The PDK used here is ASAP7 with modified .lib files: the timing, capacitance and power values were changed, while the .lef, .gds and wire RC files are unchanged. All results below are for the modified .lib, and differ from what the original PDK gives.

<file path="src/rtl/gift_inv_sbox_layer_masked.sv">
// Two-share masked inverse GIFT S-box layer.
// The 16 nibbles of a shared 64-bit state pass one at a time through a
// two-stage masked inverse S-box core. The core computes the algebraic normal
// form of InvS directly on the shares. Every registered term takes exactly one
// share of each input bit it depends on, and no fresh randomness is used.
module gift_inv_sbox_layer_masked #(
    parameter int NIBBLES = 16
) (
    input  logic                   clk,
    input  logic                   rst,
    input  logic                   start,
    input  logic [4*NIBBLES-1:0]   state_s0,
    input  logic [4*NIBBLES-1:0]   state_s1,
    output logic                   busy,
    output logic                   done,
    output logic [4*NIBBLES-1:0]   result_s0,
    output logic [4*NIBBLES-1:0]   result_s1
);

    localparam int W  = 4 * NIBBLES;
    localparam int CW = (NIBBLES > 1) ? $clog2(NIBBLES) : 1;
    localparam logic [CW-1:0] LAST = CW'(NIBBLES - 1);

    // Nibble i of this constant is InvS(i).
    localparam logic [63:0] INV_SBOX = 64'h5F93A17EB4C2680D;

    // ANF coefficients of InvS: bit (16*b + m) is the coefficient of the
    // monomial prod_{j in m} x_j in output bit b (Moebius transform of the table).
    function automatic logic [63:0] anf_table();
        logic [63:0] t;
        t = '0;
        for (int b = 0; b < 4; b++)
            for (int m = 0; m < 16; m++)
                for (int x = 0; x < 16; x++)
                    if ((x & ~m) == 0)
                        t[b*16+m] = t[b*16+m] ^ INV_SBOX[x*4+b];
        return t;
    endfunction

    localparam logic [63:0] ANF = anf_table();

    // Cross product of the variables in m, where a selects share 1 (bit set)
    // or share 0 (bit clear) of each variable. Zero when a is not a subset of m.
    function automatic logic xprod(input logic [3:0] sh0, input logic [3:0] sh1,
                                   input logic [3:0] m,   input logic [3:0] a);
        logic p;
        p = 1'b1;
        for (int j = 0; j < 4; j++)
            if (m[j])
                p = p & (a[j] ? sh1[j] : sh0[j]);
        if ((a & ~m) != 4'b0000)
            p = 1'b0;
        return p;
    endfunction

    // Output share that collects a cross term: the share used by its lowest
    // variable. Pure share-0 terms go to share 0, pure share-1 terms to share 1.
    function automatic logic out_share(input logic [3:0] m, input logic [3:0] a);
        logic g;
        g = 1'b0;
        for (int j = 3; j >= 0; j--)
            if (m[j])
                g = a[j];
        return g;
    endfunction

    typedef enum logic [1:0] {IDLE, RUN, DRAIN, DONE} fsm_t;

    fsm_t          fsm;
    logic [CW-1:0] cnt;
    logic          dcnt;
    logic [W-1:0]  s0_q;
    logic [W-1:0]  s1_q;
    logic          accept;

    logic          vld_p0;
    logic [3:0]    in0_p0;
    logic [3:0]    in1_p0;

    logic          lo_p1 [16];
    logic          hi_p1 [16];
    logic          vld_p1;
    logic [CW-1:0] idx_p1;

    logic          q_p2 [256];
    logic          vld_p2;
    logic [CW-1:0] idx_p2;

    logic [3:0]    out0;
    logic [3:0]    out1;

    // The completion cycle also counts as idle for a new request, so a start
    // in the cycle where done is high is accepted.
    assign accept = start && ((fsm == IDLE) || (fsm == DONE));

    // ---- stage 0: issue nibble cnt from the captured shares
    assign vld_p0 = (fsm == RUN);
    assign in0_p0 = s0_q[{cnt, 2'b00} +: 4];
    assign in1_p0 = s1_q[{cnt, 2'b00} +: 4];

    // Control FSM with registered busy/done; busy rises on the first issue edge.
    always_ff @(posedge clk) begin
        if (rst) begin
            fsm  <= IDLE;
            cnt  <= '0;
            dcnt <= 1'b0;
            busy <= 1'b0;
            done <= 1'b0;
        end else begin
            case (fsm)
                IDLE, DONE: begin
                    busy <= 1'b0;
                    done <= 1'b0;
                    if (start) begin
                        fsm <= RUN;
                        cnt <= '0;
                    end else begin
                        fsm <= IDLE;
                    end
                end
                RUN: begin
                    busy <= 1'b1;
                    if (cnt == LAST) begin
                        fsm  <= DRAIN;
                        dcnt <= 1'b0;
                    end else begin
                        cnt <= cnt + 1'b1;
                    end
                end
                DRAIN: begin
                    if (dcnt) begin
                        fsm  <= DONE;
                        busy <= 1'b0;
                        done <= 1'b1;
                    end else begin
                        dcnt <= 1'b1;
                        busy <= 1'b1;
                    end
                end
                default: fsm <= IDLE;
            endcase
        end
    end

    // Capture both input shares on an accepted start; they are never combined.
    always_ff @(posedge clk) begin
        if (rst) begin
            s0_q <= '0;
            s1_q <= '0;
        end else if (accept) begin
            s0_q <= state_s0;
            s1_q <= state_s1;
        end
    end

    // ---- stage 1: share-wise cross products of the low pair and high pair of bits
    // Entry {mh, ah}: monomial mh over the pair, share choice ah per variable.
    always_ff @(posedge clk) begin
        if (rst) begin
            vld_p1 <= 1'b0;
            idx_p1 <= '0;
            for (int i = 0; i < 16; i++) begin
                lo_p1[i] <= 1'b0;
                hi_p1[i] <= 1'b0;
            end
        end else begin
            vld_p1 <= vld_p0;
            idx_p1 <= cnt;
            for (int i = 0; i < 16; i++) begin
                lo_p1[i] <= xprod({2'b00, in0_p0[1:0]}, {2'b00, in1_p0[1:0]},
                                  {2'b00, i[3:2]}, {2'b00, i[1:0]});
                hi_p1[i] <= xprod({2'b00, in0_p0[3:2]}, {2'b00, in1_p0[3:2]},
                                  {2'b00, i[3:2]}, {2'b00, i[1:0]});
            end
        end
    end

    // ---- stage 2: full 4-variable cross terms, entry {m, a}
    always_ff @(posedge clk) begin
        if (rst) begin
            vld_p2 <= 1'b0;
            idx_p2 <= '0;
            for (int k = 0; k < 256; k++)
                q_p2[k] <= 1'b0;
        end else begin
            vld_p2 <= vld_p1;
            idx_p2 <= idx_p1;
            for (int k = 0; k < 256; k++)
                q_p2[k] <= lo_p1[{k[5:4], k[1:0]}] & hi_p1[{k[7:6], k[3:2]}];
        end
    end

    // XOR compression of the stage-2 terms into the two output shares.
    always_comb begin
        out0 = 4'b0000;
        out1 = 4'b0000;
        for (int b = 0; b < 4; b++) begin
            for (int k = 0; k < 256; k++) begin
                if (ANF[{b[1:0], k[7:4]}] && ((k[3:0] & ~k[7:4]) == 4'b0000)) begin
                    if (out_share(k[7:4], k[3:0]))
                        out1[b] = out1[b] ^ q_p2[k];
                    else
                        out0[b] = out0[b] ^ q_p2[k];
                end
            end
        end
    end

    // Write each finished nibble back into the result shares; others hold.
    always_ff @(posedge clk) begin
        if (rst) begin
            result_s0 <= '0;
            result_s1 <= '0;
        end else if (vld_p2) begin
            result_s0[{idx_p2, 2'b00} +: 4] <= out0;
            result_s1[{idx_p2, 2'b00} +: 4] <= out1;
        end
    end

endmodule
</file>
<file path="config.mk">
export PLATFORM = asap7
export DESIGN_NAME = gift_inv_sbox_layer_masked
export DESIGN_NICKNAME = d
export VERILOG_FILES = /design/src/rtl/gift_inv_sbox_layer_masked.sv
export SDC_FILE = /design/constraint.sdc
export NUM_CORES = 1
export LEC_CHECK = 0
export ABC_AREA = 1
export BUFFER_PORTS_ARGS = -buffer_cell BUFx2_ASAP7_75t_R
export CAP_MARGIN = 40
export CORE_MARGIN = 1
export CORE_UTILIZATION = 40
export CORNER = TC
export DETAILED_ROUTE_END_ITERATION = 16
export GPL_TIMING_DRIVEN = 0
export SLEW_MARGIN = 20
export SYNTH_ARGS = -nofsm -noshare
export SYNTH_HDL_FRONTEND = slang
export SYNTH_SLANG_ARGS = --single-unit
export TC_NLDM_LIB_FILES = /design/modified/asap7sc7p5t_AO_RVT_TT_nldm_211120.lib /design/modified/asap7sc7p5t_INVBUF_RVT_TT_nldm_220122.lib /design/modified/asap7sc7p5t_OA_RVT_TT_nldm_211120.lib /design/modified/asap7sc7p5t_SIMPLE_RVT_TT_nldm_211120.lib /design/modified/asap7sc7p5t_SEQ_RVT_TT_nldm_220123.lib
</file>
<file path="constraint.sdc">
# times in ps, capacitances in fF
create_clock -name clk -period 650 [get_ports clk]
set_input_delay 162.5 -clock clk [delete_from_list [all_inputs] [get_ports clk]]
set_output_delay 162.5 -clock clk [all_outputs]
set_load 1 [all_outputs]
</file>
<file path="asap7_excerpts/config.mk">
# From asap7/config.mk (excerpt)
# The design's config.mk overrides what is set with ?=.
export DONT_USE_CELLS          = *x1p*_ASAP7* *xp*_ASAP7*
export DONT_USE_CELLS          += SDF* ICG*
export PLACE_DENSITY ?= 0.60
export MIN_ROUTING_LAYER       ?= M2
export MIN_CLK_ROUTING_LAYER   ?= M4
export MAX_ROUTING_LAYER       ?= M7
</file>
<file path="asap7_excerpts/tech.lef">
# From asap7/lef/asap7_tech_1x_201209.lef (excerpt)
LAYER M1
  TYPE ROUTING ;
  DIRECTION VERTICAL ;
  PITCH 0.036 ;
  WIDTH 0.018 ;
END M1
LAYER M2
  TYPE ROUTING ;
  DIRECTION HORIZONTAL ;
  WIDTH 0.018 ;
  PITCH 0.045 0.036 ;
END M2
LAYER M3
  TYPE ROUTING ;
  DIRECTION VERTICAL ;
  PITCH 0.036 ;
  WIDTH 0.018 ;
END M3
LAYER M4
  TYPE ROUTING ;
  DIRECTION HORIZONTAL ;
  PITCH 0.048 ;
  WIDTH 0.024 ;
END M4
LAYER M5
  TYPE ROUTING ;
  DIRECTION VERTICAL ;
  PITCH 0.048 ;
  WIDTH 0.024 ;
END M5
LAYER M6
  TYPE ROUTING ;
  DIRECTION HORIZONTAL ;
  PITCH 0.064 ;
  WIDTH 0.032 ;
END M6
LAYER M7
  TYPE ROUTING ;
  DIRECTION VERTICAL ;
  PITCH 0.064 ;
  WIDTH 0.032 ;
  TYPE ROUTING ;
  DIRECTION VERTICAL ;
END M7
# From asap7/lef/asap7sc7p5t_28_R_1x_220121a.lef (excerpt)
SITE asap7sc7p5t
  CLASS CORE ;
  SIZE 0.054 BY 0.270 ;
END asap7sc7p5t
</file>
<file path="asap7_excerpts/setRC.tcl">
# From asap7/setRC.tcl (excerpt)
# kohm/um and fF/um, for estimates until the routed wires are extracted.
set_layer_rc -layer M2 -resistance 4.62311E-02 -capacitance 1.84542E-01
set_layer_rc -layer M3 -resistance 3.63251E-02 -capacitance 1.53955E-01
set_layer_rc -layer M4 -resistance 2.03083E-02 -capacitance 1.89434E-01
set_layer_rc -layer M5 -resistance 1.93005E-02 -capacitance 1.71593E-01
set_layer_rc -layer M6 -resistance 1.18619E-02 -capacitance 1.76146E-01
set_layer_rc -layer M7 -resistance 1.25311E-02 -capacitance 1.47030E-01
set_wire_rc -signal -resistance 3.23151E-02 -capacitance 1.73323E-01
set_wire_rc -clock -resistance 5.13971E-02 -capacitance 1.44549E-01
</file>
<file path="asap7_excerpts/modified/cells.lib">
/* Modified .lib (not the original ASAP7 values) */
/* An excerpt, not the whole library; the values are the modified ones that the flow read. Cells:
   for some kinds of gate, the type with the most instances after synthesis of run 1. It also covers
   part of the worst setup path after synthesis of run 1. Some of that path's arcs have their delay
   table, with only the index points near the path's slews and loads. Of an arc's conditions, only
   those that set its delay on the path are kept. The other tables are samples, cut to their first
   index points. Units and nominal conditions, the same in each file, are given once. Everything
   else is left out. */
/* /design/modified/asap7sc7p5t_AO_RVT_TT_nldm_211120.lib (modified) */
library (asap7sc7p5t_AO_RVT_TT_nldm_211120) {
  delay_model : table_lookup;
  capacitive_load_unit (1,ff);
  leakage_power_unit : "1pW";
  time_unit : "1ps";
  voltage_unit : "1V";
  input_threshold_pct_fall : 50;
  input_threshold_pct_rise : 50;
  nom_voltage : 0.7;
  output_threshold_pct_fall : 50;
  output_threshold_pct_rise : 50;
  slew_lower_threshold_pct_fall : 10;
  slew_lower_threshold_pct_rise : 10;
  slew_upper_threshold_pct_fall : 90;
  slew_upper_threshold_pct_rise : 90;
  lu_table_template (delay_template_7x7_x1) {
    variable_1 : input_net_transition;
    variable_2 : total_output_net_capacitance;
  }
  power_lut_template (power_template_7x7_x1) {
    variable_1 : input_transition_time;
    variable_2 : total_output_net_capacitance;
  }
  cell (AO21x1_ASAP7_75t_R) {
    area : 0.08748;
    leakage_power () {
      value : 95.8531;
    }
    pin (Y) {
      direction : output;
      function : "(A1 * A2) + (B)";
      timing () {
        related_pin : "A1";
        timing_sense : positive_unate;
        timing_type : combinational;
        cell_rise (delay_template_7x7_x1) {
          index_1 ("5, 10");
          index_2 ("0.72, 1.44, 2.88");
          values ( \
            "15.4822, 18.521, 24.0427", \
            "16.511, 19.5483, 25.0649" \
          );
        }
      }
      internal_power () {
        related_pin : "B";
        when : "(!A1 * !A2)";
        rise_power (power_template_7x7_x1) {
          index_1 ("5, 10, 20");
          index_2 ("0.72, 1.44");
          values ( \
            "0.110168, 0.114587", \
            "0.105634, 0.109803", \
            "0.101191, 0.104705" \
          );
        }
      }
    }
    pin (A1) {
      direction : input;
      capacitance : 0.622748;
    }
    pin (A2) {
      direction : input;
      capacitance : 0.638422;
    }
    pin (B) {
      direction : input;
      capacitance : 0.639225;
    }
  }
}
/* /design/modified/asap7sc7p5t_INVBUF_RVT_TT_nldm_220122.lib (modified) */
library (asap7sc7p5t_INVBUF_RVT_TT_nldm_211120) {
  lu_table_template (delay_template_7x7_x1) {
    variable_1 : input_net_transition;
    variable_2 : total_output_net_capacitance;
  }
  cell (BUFx2_ASAP7_75t_R) {
    area : 0.0729;
    leakage_power () {
      value : 159.618;
    }
    pin (Y) {
      direction : output;
      function : "A";
      timing () {
        related_pin : "A";
        timing_sense : positive_unate;
        timing_type : combinational;
        cell_rise (delay_template_7x7_x1) {
          index_1 ("40, 80, 160");
          index_2 ("5.76, 11.52, 23.04");
          values ( \
            "57.5405, 75.4492, 110.818", \
            "69.1532, 87.1582, 122.61", \
            "84.7805, 102.828, 138.318" \
          );
        }
        cell_fall (delay_template_7x7_x1) {
          index_1 ("5, 10");
          index_2 ("2.88, 5.76, 11.52, 23.04");
          values ( \
            "33.3524, 41.5098, 56.511, 85.7052", \
            "35.9983, 44.1566, 59.1585, 88.4063" \
          );
        }
      }
    }
    pin (A) {
      direction : input;
      capacitance : 0.641135;
    }
  }
  cell (INVx1_ASAP7_75t_R) {
    area : 0.04374;
    leakage_power () {
      value : 40.4155;
    }
    pin (Y) {
      direction : output;
      function : "!A";
    }
    pin (A) {
      direction : input;
      capacitance : 0.936091;
    }
  }
  cell (INVx2_ASAP7_75t_R) {
    area : 0.05832;
    pin (Y) {
      direction : output;
      function : "!A";
      timing () {
        related_pin : "A";
        timing_sense : negative_unate;
        timing_type : combinational;
        cell_rise (delay_template_7x7_x1) {
          index_1 ("40, 80");
          index_2 ("5.76, 11.52");
          values ( \
            "41.1606, 58.6083", \
            "56.3884, 79.7261" \
          );
        }
      }
    }
    pin (A) {
      direction : input;
      capacitance : 1.80114;
    }
  }
}
/* /design/modified/asap7sc7p5t_OA_RVT_TT_nldm_211120.lib (modified) */
library (asap7sc7p5t_OA_RVT_TT_nldm_211120) {
  lu_table_template (delay_template_7x7_x1) {
    variable_1 : input_net_transition;
    variable_2 : total_output_net_capacitance;
  }
  power_lut_template (power_template_7x7_x1) {
    variable_1 : input_transition_time;
    variable_2 : total_output_net_capacitance;
  }
  cell (OA21x2_ASAP7_75t_R) {
    area : 0.10206;
    leakage_power () {
      value : 122.697;
    }
    pin (Y) {
      direction : output;
      function : "(A1 * B) + (A2 * B)";
      timing () {
        related_pin : "B";
        timing_sense : positive_unate;
        timing_type : combinational;
        when : "(A1 * !A2)";
        cell_rise (delay_template_7x7_x1) {
          index_1 ("5, 10, 20, 40, 80");
          index_2 ("1.44, 2.88, 5.76");
          values ( \
            "20.7032, 24.197, 30.2572", \
            "21.7964, 25.2886, 31.362", \
            "23.9708, 27.4574, 33.5197", \
            "27.8304, 31.3594, 37.4748", \
            "33.6231, 37.2481, 43.4321" \
          );
        }
      }
      internal_power () {
        related_pin : "B";
        when : "(!A1 * A2)";
        rise_power (power_template_7x7_x1) {
          index_1 ("5, 10");
          index_2 ("1.44, 2.88");
          values ( \
            "0.252299, 0.264491", \
            "0.24692, 0.258745" \
          );
        }
      }
    }
    pin (A1) {
      direction : input;
      capacitance : 0.687808;
    }
    pin (A2) {
      direction : input;
      capacitance : 0.725265;
    }
    pin (B) {
      direction : input;
      capacitance : 0.710091;
    }
  }
}
/* /design/modified/asap7sc7p5t_SIMPLE_RVT_TT_nldm_211120.lib (modified) */
library (asap7sc7p5t_SIMPLE_RVT_TT_nldm_211120) {
  lu_table_template (delay_template_7x7_x1) {
    variable_1 : input_net_transition;
    variable_2 : total_output_net_capacitance;
  }
  cell (AND3x1_ASAP7_75t_R) {
    area : 0.08748;
    leakage_power () {
      value : 95.722;
    }
    pin (Y) {
      direction : output;
      function : "(A * B * C)";
      timing () {
        related_pin : "A";
        timing_sense : positive_unate;
        timing_type : combinational;
        cell_rise (delay_template_7x7_x1) {
          index_1 ("5, 10, 20");
          index_2 ("0.72, 1.44, 2.88");
          values ( \
            "34.8261, 40.8401, 51.1252", \
            "36.8864, 42.9756, 53.1426", \
            "41.4435, 47.3577, 57.6248" \
          );
        }
      }
    }
    pin (A) {
      direction : input;
      capacitance : 0.86694;
    }
    pin (B) {
      direction : input;
      capacitance : 0.812932;
    }
    pin (C) {
      direction : input;
      capacitance : 0.811866;
    }
  }
  cell (NAND2x1_ASAP7_75t_R) {
    area : 0.08748;
    leakage_power () {
      value : 130.467;
    }
    pin (Y) {
      direction : output;
      function : "(!A) + (!B)";
      timing () {
        related_pin : "A";
        timing_sense : negative_unate;
        timing_type : combinational;
        cell_rise (delay_template_7x7_x1) {
          index_1 ("5, 10");
          index_2 ("0.72, 1.44");
          values ( \
            "13.2827, 17.0769", \
            "15.4784, 19.3971" \
          );
        }
      }
    }
    pin (A) {
      direction : input;
      capacitance : 1.16842;
    }
    pin (B) {
      direction : input;
      capacitance : 1.16859;
    }
  }
  cell (NOR2x1_ASAP7_75t_R) {
    area : 0.08748;
    leakage_power () {
      value : 68.1121;
    }
    pin (Y) {
      direction : output;
      function : "(!A * !B)";
      timing () {
        related_pin : "A";
        timing_sense : negative_unate;
        timing_type : combinational;
        cell_rise (delay_template_7x7_x1) {
          index_1 ("5, 10, 20");
          index_2 ("0.72, 1.44");
          values ( \
            "12.8197, 16.695", \
            "14.8966, 18.8025", \
            "18.1941, 22.5404" \
          );
        }
      }
    }
    pin (A) {
      direction : input;
      capacitance : 1.43194;
    }
    pin (B) {
      direction : input;
      capacitance : 1.45457;
    }
  }
  cell (OR3x1_ASAP7_75t_R) {
    area : 0.08748;
    leakage_power () {
      value : 68.1627;
    }
    pin (Y) {
      direction : output;
      function : "(A) + (B) + (C)";
      timing () {
        related_pin : "A";
        timing_sense : positive_unate;
        timing_type : combinational;
        cell_rise (delay_template_7x7_x1) {
          index_1 ("5, 10, 20");
          index_2 ("0.72, 1.44, 2.88");
          values ( \
            "16.4978, 20.2926, 27.5041", \
            "18.5757, 22.3633, 29.5862", \
            "22.1407, 25.9375, 33.1683" \
          );
        }
      }
    }
    pin (A) {
      direction : input;
      capacitance : 0.768962;
    }
    pin (B) {
      direction : input;
      capacitance : 0.718981;
    }
    pin (C) {
      direction : input;
      capacitance : 0.719352;
    }
  }
  cell (XOR2x2_ASAP7_75t_R) {
    area : 0.16038;
    leakage_power () {
      value : 181.864;
    }
    pin (Y) {
      direction : output;
      function : "(A * !B) + (!A * B)";
      timing () {
        related_pin : "A";
        timing_sense : positive_unate;
        timing_type : combinational;
        when : "!B";
        cell_rise (delay_template_7x7_x1) {
          index_1 ("5, 10, 20");
          index_2 ("1.44, 2.88");
          values ( \
            "22.1734, 25.9339", \
            "23.3346, 27.0925", \
            "25.4876, 29.2281" \
          );
        }
      }
    }
    pin (A) {
      direction : input;
      capacitance : 1.33521;
    }
    pin (B) {
      direction : input;
      capacitance : 1.40944;
    }
  }
}
/* /design/modified/asap7sc7p5t_SEQ_RVT_TT_nldm_220123.lib (modified) */
library (asap7sc7p5t_SEQ_RVT_TT_nldm_220123) {
  lu_table_template (delay_template_7x7) {
    variable_1 : input_net_transition;
    variable_2 : total_output_net_capacitance;
  }
  power_lut_template (passive_power_template_7x1) {
    variable_1 : input_transition_time;
  }
  cell (DFFHQNx1_ASAP7_75t_R) {
    area : 0.2916;
    leakage_power () {
      value : 323.929;
    }
    pin (QN) {
      direction : output;
      function : "IQN";
      timing () {
        related_pin : "CLK";
        timing_sense : non_unate;
        timing_type : rising_edge;
        cell_rise (delay_template_7x7) {
          index_1 ("5, 10");
          index_2 ("0.72, 1.44, 2.88");
          values ( \
            "57.6693, 63.663, 73.4247", \
            "59.7919, 65.7923, 75.5562" \
          );
        }
      }
    }
    pin (CLK) {
      direction : input;
      capacitance : 0.512715;
      internal_power () {
        when : "(!D * !QN)";
        fall_power (passive_power_template_7x1) {
          index_1 ("5, 10, 20");
          values ( \
            "0.717296, 0.713006, 0.705632" \
          );
        }
      }
    }
    pin (D) {
      direction : input;
      capacitance : 0.603528;
    }
    ff (IQN,IQNN) {
      clocked_on : "CLK";
      next_state : "!D";
    }
  }
}
</file>
The following results are with the modified .lib, not the original.
The excerpt's cells in the synthesized netlist of run 1
{ "synth_cell_usage": {"columns": ["cell_type", "count", "total_area_um2"], "rows": [
  ["DFFHQNx1", 341, 99.436],
  ["OA21x2", 255, 26.025],
  ["INVx1", 235, 10.279],
  ["AO21x1", 128, 11.197],
  ["NAND2x1", 105, 9.185],
  ["BUFx2", 64, 4.666],
  ["XOR2x2", 51, 8.179],
  ["AND3x1", 46, 4.024],
  ["OR3x1", 22, 1.925],
  ["NOR2x1", 21, 1.837],
  ["INVx2", 12, 0.700],
  ["types not in the excerpt (23)", 288, 34.642],
  ["all cells", 1568, 212.095]
]} }

Slew, load and delay along the worst setup path after synthesis of run 1
Ideal clock, no wire load.
{ "synth_path_start": {"path_kind": "input to register", "port_arrival_ps": 162.5} }
{ "synth_path_arcs": {"columns": ["cell_type", "arc", "edges", "input_slew_ps", "load_fF", "cell_delay_ps"], "rows": [
  ["BUFx2", "A -> Y", "fall -> fall", 0.0, 10.00, 49.9],
  ["INVx2", "A -> Y", "fall -> rise", 58.1, 5.77, 48.1],
  ["BUFx2", "A -> Y", "rise -> rise", 56.7, 6.41, 64.4],
  ["BUFx2", "A -> Y", "rise -> rise", 50.6, 7.10, 64.8],
  ["OA21x2", "B -> Y", "rise -> rise", 54.8, 0.71, 28.2],
  ["OA21x2", "B -> Y", "rise -> rise", 10.4, 0.60, 19.9]
]} }
{ "synth_path_end": {"arrival_time_ps": 437.7, "required_ps": 625.3, "setup_slack_ps": 187.6} }

The following results are with the modified .lib, not the original.
==> key figures, run 1 <==
Outcome
  • Status: finished clean

Yosys
  • Cell taking the most area after synthesis: DFFHQNx1
  • Avg Cell Area, Syn: 0.135 sq um
  • Post-synthesis compound-gate area fraction: 0.291
  • Most common cell in the netlist: DFFHQNx1
  • Seq/Total Area, Yosys: 0.469
  • Largest family of logic cells by synthesized area: compound AO/OA/AOI/OAI gates
  • Xor and xnor area share after synthesis: 0.0439
  • Top-area cell type share of the netlist area: 0.469
  • Ys Warns: 1
  • Synth cell types: 34
  • Cell area after synthesis: 212 sq um
  • Yosys reg bits: 341
  • Synth top area cells: DFFHQNx1 (47%), OA21x2 (12%), AO21x1 (5.3%), INVx1 (4.8%), AOI21x1 (4.7%)
  • Post-synthesis async set-or-reset flop share: 0
  • Post-synth top cells: DFFHQNx1 (341), OA21x2 (255), INVx1 (235)
  • Most used flip-flop cell after synthesis: DFFHQNx1
  • Synth Net Count: 1699
  • Simple-gate share of the synthesized area: 0.0969
  • Cell count after synthesis: 1568
  • Adder-cell share of the synthesized area: 0

Worst setup path
  • Kind of critical path: register to register
  • Data arrival, critical path: 640 ps
  • CP startpoint kind: register
  • CP Data Required Time: 783 ps
  • Worst Setup End Kind: register
  • Max FO, Critical Path: 10

STA
  • Fin Setup TNS: 0 ps
  • Fin. Hold Viols: 0
  • Post-layout min period: 508 ps
  • Final setup fails: 0
  • Slew headroom: 0.523
  • Pins Over Slew Limit: 0
  • Fmax: 1.97 GHz
  • Unrepaired setup endpoints after global routing: no
  • Period utilization: 0.781
  • Least-Margin Pin Slew: 153 ps
  • Skew final: 16.2 ps

Global route
  • Number of global-route vias before repair: 13.3k
  • Overall Global Routing Usage: 0.101
  • Largest net degree at the start of global routing: 27
  • Grt total ovfl: 0
  • Global-route wire length before repair: 7800 microns

Placed design
  • Detailed placement HPWL: 4020 microns
  • Placed inst area: 236 sq um
  • GP Congestion: 0.568
  • IO buf count: 259

Job
  • Max Cap Viol: 0

Power
  • Total power: 1.62 mW
  • Power per Cell Area: 6670 mW/mm^2
  • VDD IR max: 2.33 mV
  • Leak: 253 nW

Clocking
  • Clock latency at the later pin of the worst-skew pair: 154 ps
  • H-tree Lvls: 1
  • Total CTS buffers: 18
  • Clock Path Buffers: 3
  • Reg clk slew, reported paths: 29 ps
  • CTS tree: done
  • Post-CTS Setup Bufs: 0
  • Clock Sinks: 341
  • Clk root buf: BUFx8
  • Post-CTS sizing: 0
  • CTS Hold Bufs: 0

Floorplanning
  • Die Width: 25.0 microns
  • Core area: 521 sq um
  • Initial Utilization: 0.407
  • I/O pin count: 261
  • Chip height: 25.0 microns
  • Cell row count: 84
  • Die area: 626 sq um

Routing
  • DRC errors left: 0
  • M2 WL: 2150 microns
  • M3 Wirelength: 2530 microns
  • Vias: 14.7k
  • WL M4: 533 microns
  • Post-Route WL: 5350 microns
  • Highest metal used: M5
  • Via/cell ratio: 7.26
  • DR pass1 iterations: 4
  • First DRT Iteration DRCs: 360
  • Avg WL per Cell: 2.64 microns
  • Antenna-violating nets left: 0

Final layout
  • Post-route cell area: 243 sq um
  • Number of antenna cells inserted: 0
  • Fillers: 2629
  • Fin nets: 1978
  • Area grow syn2layout: 14.8%
  • Final core occ: 0.468
  • Share of cells above drive strength 1: 0.453

Min path
  • HP Class: input pin to register
placed cells by master (no fill, tap or decap), drive strengths merged:
master,n
OR3,25
OA21,255
AO21,128
AND2,21
OAI21,4
AO32,1
OA211,83
NOR2,27
BUF,388
NAND2,107
AOI221,6
AO221,15
OR4,2
INV,259
DFFHQN,341
XNOR2,7
AOI21,86
AND3,46
AOI22,6
XOR2,51
area by class of cell:
| cell class | instances | area [sq um] | share of cell area |
|---|---|---|---|
| clock inverters | 2 | 0.146 | 0.000599 |
| clock buffers | 29 | 7.45 | 0.0306 |
| flip-flops and latches | 341 | 99.4 | 0.408 |
| plain buffers | 100 | 9.21 | 0.0378 |
| inverters | 257 | 11.8 | 0.0484 |
| well taps | 168 | 4.90 | 0.0201 |
| repair buffers | 259 | 18.9 | 0.0775 |
| multi-input cells | 870 | 91.7 | 0.376 |
registers in the layout, indices dropped and copies added (netlist names):
signal,cells
result_s1,64
vld_p1,1
dcnt,1
result_s0,64
vld_p2,1
q_p2,49
lo_p1,9
idx_p1,4
hi_p1,8
idx_p2,4
s1_q,64
s0_q,64
busy,1
done,1
cnt,4
fsm,2
cells by family after synthesis:
logic type,Yosys count
AOI/OAI and AO/OA,584
buffers and inverters,357
DFF,341
and+or+nand+nor,228
xor gates and xnor gates,58
worst max-delay path, cell delays in order (launching register included):
cell and delay [ps]:
DFFHQNx1 89, INVx2 52, NOR2x1 96, INVx3 49
BUFx3 66, OA211x2 42, AOI221x1 32, INVx1 31
AOI22x1 19
final timing paths:
path         cells after the start                     to            startpoint  slack [ps]
max                              8   lo_p1[15]$_SDFF_PP0_   cnt[0]$_SDFFE_PP0P_         142
min                              2  s1_q[39]$_SDFFE_PP0P_          state_s1[39]          32
max reg2reg                      8   lo_p1[15]$_SDFF_PP0_   cnt[0]$_SDFFE_PP0P_         142
min reg2reg                      1   idx_p2[0]$_SDFF_PP0_  idx_p1[0]$_SDFF_PP0_          62
metrics by stage:
step                      instances  hold slack [ps]  setup WS, ps
after floorplan                1568             68.4           188
after global placement         1995             68.7           108
after detailed placement       1995             68.8           103
after CTS                      2026             26.6           152
after global routing           2026             22.5           127
final                          2026             32.0           142
power breakdown:
| part | internal, mW | total [mW] | leakage, nW | switching [mW] |
|---|---|---|---|---|
| Combinational | 0.147 | 0.309 | 133 | 0.162 |
| Clock | 0.224 | 0.453 | 13.5 | 0.229 |
| Sequential | 0.838 | 0.861 | 107 | 0.0229 |
layer usage:
metal | vias up | GRT usage
M1 | 5706 | -
M2 | 8052 | 0.243
M3 | 820 | 0.205
M4 | 138 | 0.0268
M5 | 0 | 0.0165
M6 | 0 | 0
M7 | - | 0
Power figures use the tool's default switching activity.
==> inputs of run 2 (changes only) <==
Clock period 650 ps to 490 ps, I/O delays scaled along.
The following results are with the modified .lib, not the original.
==> run 2 against run 1 <==
  * Maximum frequency up 8.2%
  * Count of clock-buffer cells in the layout unchanged
  * Worst setup slack worse by 120 ps
  * Via count up 3.8%
  * Clock power up 33%
  * Clock skew up 0.66 ps
  * Critical path type unchanged
  * Highest routed layer unchanged
==> key figures, run 2 (synthesized netlist as in run 1, its figures left out) <==
Final layout
  • Fillers: 2589
  • Fin nets: 2106
  • Most frequent cells in the layout: BUFx2 (454), DFFHQNx1 (341), OA21x2 (255)
  • Most common cell after layout, fill and taps aside: BUFx2
  • Final core occ: 0.486
  • Number of antenna cells inserted: 0
  • Share of cells above drive strength 1: 0.488
  • Finished Layout Cells: 2154
  • Area grow syn2layout: 19.2%

Routing
  • M2 WL: 2190 microns
  • WL M4: 493 microns
  • Post-Route WL: 5430 microns
  • Via/cell ratio: 7.09
  • Vias: 15.3k
  • M3 Wirelength: 2600 microns
  • First DRT Iteration DRCs: 340
  • Avg WL per Cell: 2.52 microns
  • DR pass1 iterations: 4
  • Antenna-violating nets left: 0
  • DRC errors left: 0

Floorplanning
  • Initial Utilization: 0.407
  • Die area: 626 sq um
  • I/O pin count: 261
  • Cell row count: 84
  • Chip height: 25.0 microns
  • Die Width: 25.0 microns
  • Core area: 521 sq um

Clocking
  • Clock Sinks: 341
  • Reg clk slew, reported paths: 31 ps
  • Total CTS buffers: 18
  • CTS tree: done
  • Clock latency at the later pin of the worst-skew pair: 154 ps
  • H-tree Lvls: 1
  • Clk root buf: BUFx8
  • Clock Path Buffers: 3

Worst setup path
  • Family with the most delay on the worst path: buffers and inverters
  • CP startpoint kind: register
  • Data arrival, critical path: 602 ps
  • Largest stage delay on the critical path: 89 ps
  • CP startpoint: cnt[0]$_SDFFE_PP0P_
  • Crit-path cells: INVx2, NOR2x2, INVx3, BUFx3, OA211x2, AOI221x1, INVx1, AOI22x1
  • Max FO, Critical Path: 10
  • Worst r2r src: cnt[0]$_SDFFE_PP0P_
  • Worst Setup End Kind: register
  • CP Data Required Time: 622 ps
  • Crit-path slowest cell: DFFHQNx1
  • Buf/Inv on CP: 4
  • Kind of critical path: register to register

Min path
  • HP Class: input pin to register
  • HP Start: state_s1[50]

Global route
  • Number of global-route vias before repair: 13.9k
  • Overall Global Routing Usage: 0.103
  • Grt total ovfl: 0
  • Largest net degree at the start of global routing: 27
  • Global-route wire length before repair: 7950 microns

Outcome
  • Status: finished clean

STA
  • Fmax: 2.13 GHz
  • Post-layout min period: 469 ps
  • Final worst setup slack: 20.9 ps
  • Skew final: 16.9 ps
  • Slew headroom: 0.557
  • Fin. Hold Viols: 0
  • Period utilization: 0.957
  • Final setup fails: 0
  • Fin Setup TNS: 0 ps
  • Unrepaired setup endpoints after global routing: no
  • Final Hold Slack: 20.9 ps
  • Least-Margin Pin Slew: 142 ps
  • Pins Over Slew Limit: 0

Placed design
  • Detailed placement HPWL: 4020 microns
  • GP Congestion: 0.568
  • IO buf count: 259
  • Dpl cells: 1995
  • Place WS: -17.2 ps

Power
  • Power per Cell Area: 8580 mW/mm^2
  • Leak: 264 nW
  • VDD IR max: 3.07 mV

Job
  • Max Cap Viol: 0
## run 2: cell count changes in the layout (fill, tap and decap cells not counted)
cell    previous run  this run
BUFx2            326       454
NOR2x1            21        20
NOR2x2             6         7
## run 2: final cells by class
cell class                 count  area, sq um  area share
buffer                       100         9.21      0.0364
clock buffer                  29         7.45      0.0295
clock inverter                 2        0.146    0.000577
inverter                     257         11.8      0.0466
multi-input combinational    870         91.7       0.363
sequential                   341         99.4       0.393
tap                          168         4.90      0.0194
timing repair buffer         387         28.2       0.112
## run 2: timing repair
item / 4_1_cts / 5_1_grt
setup buffers: 0 / 0
endpoints found under the hold margin: 115 / 13
gates resized for setup: 1 / 0
endpoints found under the setup margin: 2 / 0
hold buffers: 115 / 13
## run 2: worst paths after layout
path                            to  slack (ps)  cells past startpoint
max reg2reg   lo_p1[15]$_SDFF_PP0_          21                      8
min          s1_q[50]$_SDFFE_PP0P_          21                      3
min reg2reg   idx_p2[0]$_SDFF_PP0_          62                      1
max           lo_p1[15]$_SDFF_PP0_          21                      8
## run 2: where the power goes
| part | switching (mW) | leakage, nW | internal, mW |
|---|---|---|---|
| combinational | 0.220 | 143 | 0.208 |
| clock | 0.304 | 13.5 | 0.297 |
| sequential | 0.0305 | 107 | 1.11 |
## run 2: per-stage QoR
step / instance area, sq um / total power, mW
finish: 253 / 2.17
detailed placement: 236 / 1.60
floorplan: 212 / 1.53
CTS: 252 / 2.17
global route: 253 / 2.22
global placement: 236 / 1.60
## run 2: tightest hold or removal path, delay by kind of cell
kind	cells	cell delay (ps)
AOI/OAI and AO/OA	1	22
buffers and inverters	2	52
## run 2: layer usage
layer / part of all wire / global-route usage / vias up
M1: - / - / 5962
M7: 0 / 0 / -
M5: 0.028 / 0.0169 / 0
M2: 0.40 / 0.245 / 8380
M3: 0.48 / 0.210 / 801
M4: 0.091 / 0.0250 / 134
M6: 0 / 0 / 0
